### src/rtl/fifo_lane.sv
// rtl/fifo_lane.sv - single-lane byte FIFO feeding phy_tx, registered read port
// Optional sticky error flags are built when FIFO_ERR_FLAGS_EN is defined.
module fifo_lane #(
  parameter int DATA_W = 8,
  parameter int ADDR_W = 2,
  parameter int AF_TH  = 3,
  parameter int AE_TH  = 1
) (
  input  logic              clk_f,
  input  logic              reset_L,
  input  logic              push,
  input  logic [DATA_W-1:0] data_in,
  input  logic              pop,
  output logic [DATA_W-1:0] data_out,
  output logic              valid_out,
  output logic [ADDR_W:0]   fifo_count,
  output logic              full,
  output logic              empty,
  output logic              almost_full,
  output logic              almost_empty,
  output logic              err_overflow,
  output logic              err_underflow
);

  localparam int DEPTH = 1 << ADDR_W;
  localparam logic [ADDR_W:0] DEPTH_C = (ADDR_W+1)'(DEPTH);
  localparam logic [ADDR_W:0] AF_C    = (ADDR_W+1)'(AF_TH);
  localparam logic [ADDR_W:0] AE_C    = (ADDR_W+1)'(AE_TH);

  logic [DATA_W-1:0] r_mem [DEPTH];
  logic [ADDR_W-1:0] r_wr_ptr;
  logic [ADDR_W-1:0] r_rd_ptr;
  logic [ADDR_W:0]   r_count;
  logic [DATA_W-1:0] r_data_out;
  logic              r_valid_out;

  logic w_full;
  logic w_empty;
  logic w_push_ok;
  logic w_pop_ok;

  // Flags decode the registered count only, so push/pop never reach them combinationally.
  assign w_full    = (r_count == DEPTH_C);
  assign w_empty   = (r_count == '0);
  assign w_push_ok = push && !w_full;
  assign w_pop_ok  = pop && !w_empty;

  assign fifo_count   = r_count;
  assign full         = w_full;
  assign empty        = w_empty;
  assign almost_full  = (r_count >= AF_C);
  assign almost_empty = (r_count <= AE_C);
  assign data_out     = r_data_out;
  assign valid_out    = r_valid_out;

  // Storage is not reset; pointers and count alone define which entries are live.
  always_ff @(posedge clk_f) begin
    if (w_push_ok) begin
      r_mem[r_wr_ptr] <= data_in;
    end
  end

  always_ff @(posedge clk_f or negedge reset_L) begin
    if (!reset_L) begin
      r_wr_ptr    <= '0;
      r_rd_ptr    <= '0;
      r_count     <= '0;
      r_data_out  <= '0;
      r_valid_out <= 1'b0;
    end else begin
      if (w_push_ok) begin
        r_wr_ptr <= r_wr_ptr + ADDR_W'(1);
      end
      if (w_pop_ok) begin
        r_rd_ptr   <= r_rd_ptr + ADDR_W'(1);
        r_data_out <= r_mem[r_rd_ptr];
      end
      r_valid_out <= w_pop_ok;
      case ({w_push_ok, w_pop_ok})
        2'b10:   r_count <= r_count + (ADDR_W+1)'(1);
        2'b01:   r_count <= r_count - (ADDR_W+1)'(1);
        default: r_count <= r_count;
      endcase
    end
  end

`ifdef FIFO_ERR_FLAGS_EN
  logic r_err_overflow;
  logic r_err_underflow;

  always_ff @(posedge clk_f or negedge reset_L) begin
    if (!reset_L) begin
      r_err_overflow  <= 1'b0;
      r_err_underflow <= 1'b0;
    end else begin
      if (push && w_full) begin
        r_err_overflow <= 1'b1;
      end
      if (pop && w_empty) begin
        r_err_underflow <= 1'b1;
      end
    end
  end

  assign err_overflow  = r_err_overflow;
  assign err_underflow = r_err_underflow;
`else
  assign err_overflow  = 1'b0;
  assign err_underflow = 1'b0;
`endif

endmodule

### config.mk
export PLATFORM = asap7
export DESIGN_NAME = fifo_lane
export DESIGN_NICKNAME = d
export VERILOG_FILES = /design/src/rtl/fifo_lane.sv
export SDC_FILE = /design/constraint.sdc
export NUM_CORES = 1
export LEC_CHECK = 0
export BUFFER_PORTS_ARGS = -buffer_cell BUFx3_ASAP7_75t_R
export CAP_MARGIN = 0
export CORE_MARGIN = 0.5
export CORE_UTILIZATION = 60
export CORNER = BC
export DETAILED_ROUTE_END_ITERATION = 8
export HOLD_SLACK_MARGIN = 15.0
export PLACE_DENSITY = 0.87
export SYNTH_ARGS = -nofsm -noshare
export SYNTH_HDL_FRONTEND = slang
export SYNTH_SLANG_ARGS = --single-unit
### constraint.sdc
# times in ps, capacitances in fF
create_clock -name clk_f -period 375 [get_ports clk_f]
set_input_delay 56.25 -clock clk_f [delete_from_list [all_inputs] [get_ports clk_f]]
set_output_delay 56.25 -clock clk_f [all_outputs]
set_load 2 [all_outputs]
# After elaboration in Yosys (flattened, before gate mapping)
# Memory sizes are Yosys's and may differ from the RTL's. A register that Yosys moved wholly into a read port is not among the register bits.
# Index checks and enable logic that the tools add are counted.
[totals]
register_bits = 8
mem_bits_rw = 32
inputBits = 12
out_inout_bits = 18
elab_cells = 24
n_memories = 1
[memory_table]
columns = ["name", "words", "width", "rd", "rd_clocked_by_memory_dff", "write_ports", "line_no", "source"]
rows = [
  ["r_mem", 4, 8, 1, 1, 1, "30", "logic [DATA_W-1:0] r_mem [DEPTH];"],
]
[classes]
n_addsub = 4
magnitude_cmp = 2
eq_ne = 3
n_mux = 3
reduce_logical = 7
[op_table]
columns = ["operator", "n"]
rows = [
  ["case mux 3 bit (2 select lines)", 1],
  ["adder 2 x 1 -> 2 bit, second input constant", 2],
  ["adder 3 x 1 -> 3 bit, second input constant", 1],
  ["equality test 3 bit, second input constant", 1],
  ["greater-or-equal comparator 3 x 2 -> 1 bit, second input constant", 1],
  ["<= comparator 3 x 1 -> 1 bit, second input constant", 1],
  ["logical NOT 1 bit", 3],
  ["logical NOT 3 bit", 1],
  ["subtractor 3 x 1 -> 3 bit, second input constant", 1],
  ["equality test 2 x 1 -> 1 bit, second input constant", 1],
  ["equality test 2 bit, second input constant", 1],
  ["logical AND 1 bit", 2],
  ["two-way mux 1 bit", 2],
  ["nonzero test 2 bit", 1],
]

# Logic depth before layout (Yosys ltp)
# Gate-level depths: netlist of the first run.
[logic_depth]
word_depth = 5
ltp_mapped = 7
ltp_nobuf = 4

# Least setup slack after synthesis of the first run
# OpenSTA, ideal clock, no wires.
[synth_path]
path_type = "input port to flip-flop"
start = "input port push"
end = "memory r_mem[3][2]"
setup_time_ps = 15.0
arrival_time_ps = 154.0
setup_slack_ps = 206.0
cell_stages = 6
n_path_buf = 3
path_cell_list = "BUFx3 OA211x2 BUFx6f BUFx12f NAND2x1 OA21x2"
[synth_via]
elab_chain_cells = 3
[synth_rtl]
columns = ["item", "line_no", "source"]
rows = [
  ["start: declaration", "11", "input logic push,"],
  ["logical AND 1 bit", "45", "assign w_push_ok = push && !w_full;"],
  ["two-way mux 1 bit", "58", "if (w_push_ok) begin"],
  ["two-way mux 1 bit (implied by the code)", "59", "r_mem[r_wr_ptr] <= data_in;"],
  ["end: declaration", "30", ""],
]
# Every way passes these cells.

# Worst setup path in the final report of the first run
[layout_path]
start = "register r_count[0] (netlist: fifo_count[0])"
end = "output port almost_full"
[layout_via]
elab_chain_cells = 1
[layout_rtl]
columns = ["item", "line_no", "source"]
rows = [
  ["start: declaration", "33", "logic [ADDR_W:0] r_count;"],
  ["start signal: assignment", "80", "2'b10: r_count <= r_count + (ADDR_W+1)'(1);"],
  ["start signal: assignment", "81", "2'b01: r_count <= r_count - (ADDR_W+1)'(1);"],
  ["start signal: assignment", "82", "default: r_count <= r_count;"],
  ["greater-or-equal comparator 3 x 2 -> 1 bit", "51", "assign almost_full = (r_count >= AF_C);"],
  ["end: declaration", "19", "output logic almost_full,"],
]
# Every way passes these cells.

==> results.yml, run 1 <==
clock_network:
  cts_max_path_buffers: 2
  clock_latency_ps: 40
  clkSinkCount: 48
  postCtsHoldBufs: 1
  cts.reportedPaths.clkPinSlew_ps: 29
  cts_tree: "built"
  tritoncts.num_buffers: 5
  clk_root_buffer_cell: "BUFx2_ASAP7_75t_R"
  post_cts.resized_instances: 0
  cts.repair_timing.setup_buffer_count: 0
  cts.htree.levels: 2
setup_path:
  timing.critical_path.slowest_cell_delay_ps: 71
  cp-startpoint: "fifo_count[0]"
  crit_chain: "INVx1 > AO21x1 > BUFx3"
  timing_worst_setup_path_type: "flop to output port"
  cp.arrival_ps: 168
  crit_path_end_kind: "output port"
  critPathLaunchType: "flop"
  crit_path_top_delay_cell: "DFFASRHQNx1_ASAP7_75t_R"
  r2r_start: "r_rd_ptr[1]"
  critical_path.max_fanout: 8
  worstPathRequired_ps: 319
timing:
  setup_tns_ps: 0
  timing.final.crit_period_ps: 224.0
  worst_pin_slew_ps: 134.8
  final_critical_path_setup_slack_ps: 151.0
  finalHoldViolCount: 0
  timing.fmax_mhz: 4465
  final.period_utilization_pct: 59.72
  finalSetupViolations: 0
  rsz_0062_raised_after_global_routing: "no"
  clock_skew_ps: 3.494
  relSlewSlack_pct: 57.89
  final-max-slew-violation-count: 0
floorplanning:
  total_die_area_um2: 72.80
  row_count: 27
  die_height_um: 8.532
  fp.coreArea_um2: 54.33
  ioPinCount: 30
  die_width_um: 8.532
  initial_core_util_pct: 62.67
placement:
  buffer_ports.inserted: 27
  detailedPlacementHpwl_um: 380.9
  place_ws_ps: 177.8
  gp_congestion: 0.5429
route:
  remaining_drc_errors: 0
  route.final.wire_length_um: 500
  routed_via_density: 6.438
  violation_count_after_the_first_detailed_route_iteration: 51
  postRouteAntennaNets: 0
  firstDrtPassIters: 4
  routed_wire_length_per_instance_um: 1.449
  routed-via-count: 2221
grt:
  grt_overflow: 0
  grt_util_all_layers_pct: 9.227
  first_pass_grt_wire_length_um: 825
  grt_max_degree: 25
  grt_pass1_vias: 1911
final_layout:
  postLayoutCoreUtil_pct: 68.33
  fillCellCount: 288
  layout_area_growth_over_synthesis_pct: 9.037
  nets: 302
  final_layout_size_suffix_gt1_share_pct: 27.84
  insertedDiodeCount: 0
synthesis:
  synth_cells: 257
  synth_cell_types: 26
  synth-seq-area-share_pct: 45.22
  dominantRegCellSynth: "DFFHQNx1_ASAP7_75t_R"
  synth_largest_area_cell: "DFFHQNx1_ASAP7_75t_R"
  yosys_warnings: 1
  synth.area.top_cells: "DFFHQNx1_ASAP7_75t_R, DFFASRHQNx1_ASAP7_75t_R, AO21x1_ASAP7_75t_R, OA211x2_ASAP7_75t_R, INVx1_ASAP7_75t_R"
  yosys-top-cells-count: "INVx1_ASAP7_75t_R, DFFHQNx1_ASAP7_75t_R, AO21x1_ASAP7_75t_R"
  count_of_state_elements_after_synthesis: 48
  synth.cell_area_um2: 34.04
  async_reset_ff_share_pct: 33.33
  synth_top_area_share_pct: 27.41
  count_leader_synth: "INVx1_ASAP7_75t_R"
  syn_area_per_cell_um2: 0.1325
pwr:
  seqPwrFrac_pct: 45.8
  ir_drop_v: 0.004677
  portion_of_total_power_attributed_to_the_clock_network_pct: 8.3
  comb_power_share_pct: 45.9
  power.density_nw_per_um2: 27470
  p_switching_uw: 362.0
  leakage_uw: 0.02030
  switching_share_pct: 35.50
  intPower_uw: 657.7
flow_run:
  cap_viol_max_count: 0
hold_path:
  worstHoldPathType: "input port to asynchronous set/reset pin"
status:
  outcome: "finished clean"
==> cell usage in the layout, fill, tap and decap left out <==
cell                      n
AO21x2_ASAP7_75t_R        3
NOR2x1_ASAP7_75t_R       18
OR3x1_ASAP7_75t_R        12
BUFx4f_ASAP7_75t_R        1
BUFx2_ASAP7_75t_R         6
AND2x2_ASAP7_75t_R        2
AND3x1_ASAP7_75t_R       18
TIEHIx1_ASAP7_75t_R      16
DFFASRHQNx1_ASAP7_75t_R  16
AND3x4_ASAP7_75t_R        1
OR2x6_ASAP7_75t_R         1
OA21x2_ASAP7_75t_R       10
BUFx3_ASAP7_75t_R        27
NAND2x2_ASAP7_75t_R       3
AO21x1_ASAP7_75t_R       31
INVx1_ASAP7_75t_R        44
XNOR2x2_ASAP7_75t_R       5
NAND2x1_ASAP7_75t_R      19
OR5x1_ASAP7_75t_R         1
TIELOx1_ASAP7_75t_R       2
DFFHQNx1_ASAP7_75t_R     32
INVx8_ASAP7_75t_R         1
OA211x2_ASAP7_75t_R      21
AOI21x1_ASAP7_75t_R       1
==> power by group through the flow <==
stage	Sequential, µW	Combinational, µW	Clock [µW]
after CTS	466	469	85.0
after detailed placement	474	467	0
final	467	468	84.2
after floorplan	423	474	0
after global placement	472	460	0
after global routing	473	490	89.4
==> worst max-delay path, delay by kind of cell, from the launching register on <==
kind	cells	cell delay [ps]
buffers and inverters	2	36
DFF	1	71
AOI/OAI and AO/OA	1	21
==> layer usage <==
| metal | wire length (µm) | GRT usage (%) |
|---|---|---|
| M2 | 199 | 23.78 |
| M3 | 233 | 16.74 |
| M4 | 54 | 1.957 |
| M5 | 12 | 2.910 |
| M6 | 0 | 0 |
| M7 | 0 | 0 |
==> path summary, 6_finish.rpt <==
path,slack [ps],endpoint,depth (start not counted)
worst max-delay path,151,almost_full,3
worst min-delay path,22,r_wr_ptr[0],2
worst max register to register,176,data_out[2],4
worst min register to register,38,r_mem[2][2],1
max in group asynchronous,340,data_out[6],2
min in group clk_f,27,r_mem[0][5],2
==> stage by stage <==
| stage | hold WS [ps] | std cells | power (µW) | instance area [µm²] |
|---|---|---|---|---|
| final | 21.91 | 345 | 1020 | 37.12 |
| after global routing | 21.06 | 345 | 1052 | 37.12 |
| after detailed placement | 37.80 | 336 | 941.5 | 36.48 |
| after CTS | 21.70 | 345 | 1021 | 37.12 |
| after global placement | 37.70 | 336 | 932.7 | 36.48 |
| after floorplan | 36.59 | 273 | 897.3 | 34.74 |
==> sequential cells by signal, summed over array words and instances, names as in the netlist <==
signal      cells
data_out        8
fifo_count      3
r_mem          32
r_rd_ptr        2
r_wr_ptr        2
valid_out       1
==> kinds of logic (layout without fill, tap and decap cells) <==
family,Yosys count,in the layout,share of synthesized area (%)
DFF,48,48,45.22
and+or+nand+nor,75,75,20.47
xor gates and xnor gates,5,5,2.355
other,2,18,0.2570
AOI/OAI and AO/OA,66,66,19.40
buffers and inverters,61,79,12.29
==> cell type report <==
cell class                 instances  area, µm²  area share [%]
sequential                        48      15.40           41.48
multi-input combinational        146      14.38           38.73
timing repair buffer              28      2.435           6.559
inverter                          43      1.983           5.342
tap                               54      1.575           4.242
tie                               18     0.7873           2.121
clock buffer                       6     0.4811           1.296
clock inverter                     2    0.08748          0.2357
No activity file was read; power rests on OpenSTA's default activity.
==> inputs of run 2 (changes only) <==
Settings changed: CORE_UTILIZATION 60 to 53, PLACE_DENSITY 0.87 to 0.82.
Clock period 375 ps to 205 ps, I/O delays scaled along.
==> run 2 against run 1 <==
Against the previous run:
- cell area up 6.6%
- worst hold slack worse by 4.1 ps
- highest routed layer unchanged
- register-to-register slack worse by 150 ps
- worst setup slack worse by 140 ps
- clock-buffer cell count up 1
- sequential cell count unchanged
- utilization down 4.6 points
- clock skew up 0.79 ps
- clock power up 140%
- combinational power up 110%
- largest cell class unchanged
- first-iteration DRC count down 25%
==> results.yml, run 2 (same netlist as run 1, synthesis figures left out) <==
clock_network:
  cts.reportedPaths.clkPinSlew_ps: 33
  cts.htree.levels: 2
  cts_max_path_buffers: 2
  clk_root_buffer_cell: "BUFx2_ASAP7_75t_R"
  post_cts.resized_instances: 0
  tritoncts.num_buffers: 5
  clock_latency_ps: 43
  clkSinkCount: 48
  cts_tree: "built"
pwr:
  ir_drop_v: 0.009965
  power.density_nw_per_um2: 49510
  fin_total_pwr_uw: 1960
  leakage_uw: 0.02209
floorplanning:
  die_height_um: 9.014
  total_die_area_um2: 81.25
  fp.coreArea_um2: 62.15
  ioPinCount: 30
  initial_core_util_pct: 54.77
  row_count: 29
  die_width_um: 9.014
status:
  outcome: "finished clean"
timing:
  worst_pin_slew_ps: 78.55
  finalHoldViolCount: 0
  clock_skew_ps: 4.287
  timing.final.crit_period_ps: 197.7
  setup_tns_ps: 0
  timing.fmax_mhz: 5059
  final.period_utilization_pct: 96.42
  hold_slack_ps: 17.79
  rsz_0062_raised_after_global_routing: "no"
  relSlewSlack_pct: 75.45
  final-max-slew-violation-count: 0
  finalSetupViolations: 0
final_layout:
  final_layout_size_suffix_gt1_share_pct: 34.59
  largest_register: "r_mem"
  nets: 329
  layout_area_growth_over_synthesis_pct: 16.28
  fillCellCount: 322
  multi_input_comb_area_um2: 14.38
  regArea_um2: 15.40
  insertedDiodeCount: 0
  most-common-layout-cells: "INVx1_ASAP7_75t_R, BUFx3_ASAP7_75t_R, DFFHQNx1_ASAP7_75t_R"
  fin_area_um2: 39.58
  mostFrequentLayoutCell: "INVx1_ASAP7_75t_R"
  largest_reg_flops: 32
route:
  routed_wire_length_per_instance_um: 1.468
  postRouteAntennaNets: 0
  violation_count_after_the_first_detailed_route_iteration: 38
  routed_via_density: 6.176
  routed-via-count: 2322
  remaining_drc_errors: 0
  route.final.wire_length_um: 552
  firstDrtPassIters: 4
setup_path:
  critical_path.max_fanout: 7
  worstPathRequired_ps: 174
  crit_path_end_kind: "output port"
  cp.arrival_ps: 167
  timing_worst_setup_path_type: "flop to output port"
  critPathLaunchType: "flop"
placement:
  place_area_um2: 36.86
  buffer_ports.inserted: 27
  detailedPlacementHpwl_um: 391.7
  gp_congestion: 0.5691
grt:
  grt_pass1_vias: 2056
  grt_overflow: 0
  grt_util_all_layers_pct: 8.907
  grt_max_degree: 25
  first_pass_grt_wire_length_um: 901
flow_run:
  cap_viol_max_count: 0
hold_path:
  worstHoldPathType: "input port to flop"
## run 2: cell count changes in the layout (fill, tap and decap cells not counted), sizes merged
cell	before	now
BUF	34	62
INV	45	44
## run 2: final timing paths
| check | cells after the start | to | start | slack [ps] |
|---|---|---|---|---|
| min | 4 | fifo_count[1] | pop | 18 |
| min in group asynchronous | 4 | fifo_count[1] | reset_L | 22 |
| max in group asynchronous | 4 | data_out[7] | reset_L | 167 |
| max | 3 | almost_full | fifo_count[1] | 7 |
| max reg2reg | 5 | data_out[2] | r_rd_ptr[0] | 27 |
| min reg2reg | 1 | r_mem[2][2] | r_mem[2][2] | 40 |
## run 2: stage by stage
stage	worst slack, ps	utilization [%]	instances
after floorplan	38.52	-	273
after global placement	32.17	59.30	343
after detailed placement	28.64	59.30	343
after CTS	3.360	62.87	370
after global routing	3.695	63.69	376
final	7.341	63.69	376
## run 2: repair_timing
item                                   4_1_cts  5_1_grt
hold buffers                                19        1
endpoints found under the hold margin       47        1
setup buffers                                0        5
setup endpoints to repair                    0        1
## run 2: final cells by class
class	count	area share (%)
repair buffers	55	11.42
inverters	43	5.009
multi-input cells	146	36.32
clock buffers	7	1.805
tie cells	18	1.989
clock inverters	1	0.2947
flip-flops and latches	48	38.90
well taps	58	4.273
## run 2: where the power goes
group | switching [µW] | internal [µW] | leakage [µW]
clock | 121 | 83.4 | 0.000631
sequential | 127 | 660 | 0.00687
combinational | 443 | 526 | 0.0146
## run 2: metal layers
metal | track usage, % | routed length, µm
M2 | 21.64 | 223
M3 | 16.75 | 259
M4 | 2.299 | 52
M5 | 3.157 | 18
M6 | 0 | 0
M7 | 0 | 0
## run 2: worst max-delay path, cell delays in order (launching register included)
cell and delay, ps:
DFFASRHQNx1_ASAP7_75t_R 67, INVx1_ASAP7_75t_R 24, AO21x1_ASAP7_75t_R 19, BUFx3_ASAP7_75t_R 14
==> inputs of run 3 (changes only) <==
Settings changed: CORE_UTILIZATION 53 to 60, CTS_BUF_LIST set to BUFx2_ASAP7_75t_R BUFx4_ASAP7_75t_R BUFx8_ASAP7_75t_R, PLACE_DENSITY 0.82 to 0.87.
Clock period 205 ps to 190 ps, I/O delays scaled along.
==> run 3 against run 2 <==
Against the previous run:
- via count up 1.5%
- power up 6.4%
- clock-buffer cell count down 1
- register-to-register slack worse by 8 ps
- global-route usage up 1.8 points
- critical path type unchanged
- largest power group unchanged
==> results.yml, run 3 (same netlist as run 1, synthesis figures left out) <==
setup_path:
  timing.critical_path.slowest_cell_delay_ps: 48
  crit_chain: "BUFx3 > INVx1 > AO21x1 > BUFx3"
  crit_path_top_delay_cell: "DFFASRHQNx1_ASAP7_75t_R"
  worstPathRequired_ps: 162
  crit_path_frequent_cell: "BUFx3_ASAP7_75t_R"
  cp.arrival_ps: 148
  timing_worst_setup_path_type: "flop to output port"
  crit_path_end_kind: "output port"
  critical_path.max_fanout: 5
  critPathLaunchType: "flop"
flow_run:
  cap_viol_max_count: 0
floorplanning:
  initial_core_util_pct: 62.67
  row_count: 27
  die_height_um: 8.532
  fp.coreArea_um2: 54.33
  ioPinCount: 30
  die_width_um: 8.532
  total_die_area_um2: 72.80
pwr:
  fin_total_pwr_uw: 2085
  ir_drop_v: 0.01057
  leakage_uw: 0.02201
  power.density_nw_per_um2: 52960
clock_network:
  cts.reportedPaths.clkPinSlew_ps: 32
  cts.htree.levels: 2
  clkSinkCount: 48
  clk_root_buffer_cell: "BUFx2_ASAP7_75t_R"
  cts_max_path_buffers: 2
  tritoncts.num_buffers: 5
  clock_latency_ps: 42
  cts_tree: "built"
timing:
  timing.final.crit_period_ps: 176.4
  rsz_0062_raised_after_global_routing: "no"
  relSlewSlack_pct: 80.39
  clock_skew_ps: 4.695
  final.period_utilization_pct: 92.87
  finalHoldViolCount: 0
  final-max-slew-violation-count: 0
  finalSetupViolations: 0
  worst_pin_slew_ps: 62.77
  setup_tns_ps: 0
  timing.fmax_mhz: 5667
final_layout:
  largest_register: "r_mem"
  mostFrequentLayoutCell: "INVx1_ASAP7_75t_R"
  layout_area_growth_over_synthesis_pct: 15.68
  insertedDiodeCount: 0
  postLayoutCoreUtil_pct: 72.49
  most-common-layout-cells: "INVx1_ASAP7_75t_R, BUFx3_ASAP7_75t_R, DFFHQNx1_ASAP7_75t_R"
  nets: 330
  fillCellCount: 276
  largest_reg_flops: 32
  final_layout_size_suffix_gt1_share_pct: 34.80
placement:
  buffer_ports.inserted: 27
  gp_congestion: 0.5735
  detailedPlacementHpwl_um: 401
grt:
  grt_pass1_vias: 2171
  first_pass_grt_wire_length_um: 935
  grt_max_degree: 21
  grt_overflow: 0
  grt_util_all_layers_pct: 10.68
route:
  routed_via_density: 6.316
  routed-via-count: 2356
  routed-wl-m4_um: 66
  m3RoutedLength_um: 270
  route.final.wire_length_um: 561
  postRouteAntennaNets: 0
  wl_m2_um: 206
  remaining_drc_errors: 0
  firstDrtPassIters: 3
  routed_wire_length_per_instance_um: 1.504
  violation_count_after_the_first_detailed_route_iteration: 62
status:
  outcome: "finished clean"
hold_path:
  worstHoldPathType: "input port to flop"
## run 3: changes by cell type in the layout (fill, tap and decap cells not counted)
| cell | previous run | this run |
|---|---|---|
| INVx3_ASAP7_75t_R | 0 | 2 |
| BUFx12_ASAP7_75t_R | 1 | 0 |
| BUFx3_ASAP7_75t_R | 35 | 36 |
| BUFx4f_ASAP7_75t_R | 1 | 0 |
| BUFx6f_ASAP7_75t_R | 0 | 1 |
| INVx6_ASAP7_75t_R | 1 | 0 |
## run 3: worst paths after layout
path	start	to	slack, ps	cells past startpoint
min in group asynchronous	reset_L	r_wr_ptr[1]	19	4
max	fifo_count[2]	almost_full	14	4
max reg2reg	r_rd_ptr[1]	data_out[4]	19	5
max in group asynchronous	reset_L	r_rd_ptr[0]	155	4
min	data_in[1]	r_mem[1][1]	19	4
min reg2reg	r_mem[2][2]	r_mem[2][2]	40	1
## run 3: per-stage QoR
step                      area, µm²  hold WS (ps)  setup WS (ps)  instances
after floorplan               34.74         11.60          23.52        273
after global placement        36.89         31.89          16.66        340
after detailed placement      36.89         32.10          13.84        340
after CTS                     39.38         17.93          13.40        373
after global routing          39.38         16.56          6.839        373
final                         39.38         18.69          13.55        373
## run 3: cell type report
class,count,area (µm²),share of cell area [%]
clock buffers,6,0.4374,1.111
clock inverters,2,0.1458,0.3702
inverters,43,1.983,5.035
multi-input cells,146,14.38,36.51
flip-flops and latches,48,15.40,39.10
well taps,54,1.575,3.999
tie cells,18,0.7873,1.999
repair buffers,56,4.680,11.88
## run 3: metal layers
metal | track usage (%) | vias up | part of all wire (%)
M7 | 0 | - | 0
M6 | 0 | 0 | 0
M5 | 3.777 | 0 | 3.0
M4 | 1.839 | 22 | 12
M3 | 20.71 | 175 | 48
M2 | 25.78 | 1227 | 37
M1 | - | 932 | -
## run 3: repair_timing
item / CTS / global route
endpoints found under the hold margin: 47 / 0
endpoints found under the setup margin: 2 / 0
hold buffers: 19 / 0
resized for setup: 0 / 0
setup buffers: 6 / 0
## run 3: worst max-delay path: cells and delay by family (launching register included)
family	cells	cell delay, ps
buffers and inverters	3	42
AO/OA/AOI/OAI	1	17
flip-flops	1	48
## run 3: where the power goes
group	internal, µW	leakage, µW	switching [µW]	total [µW]
combinational	579	0.0148	500	1080
sequential	712	0.00687	124	835
clock	48.9	0.000359	123	172
total	1340	0.0220	746	2090
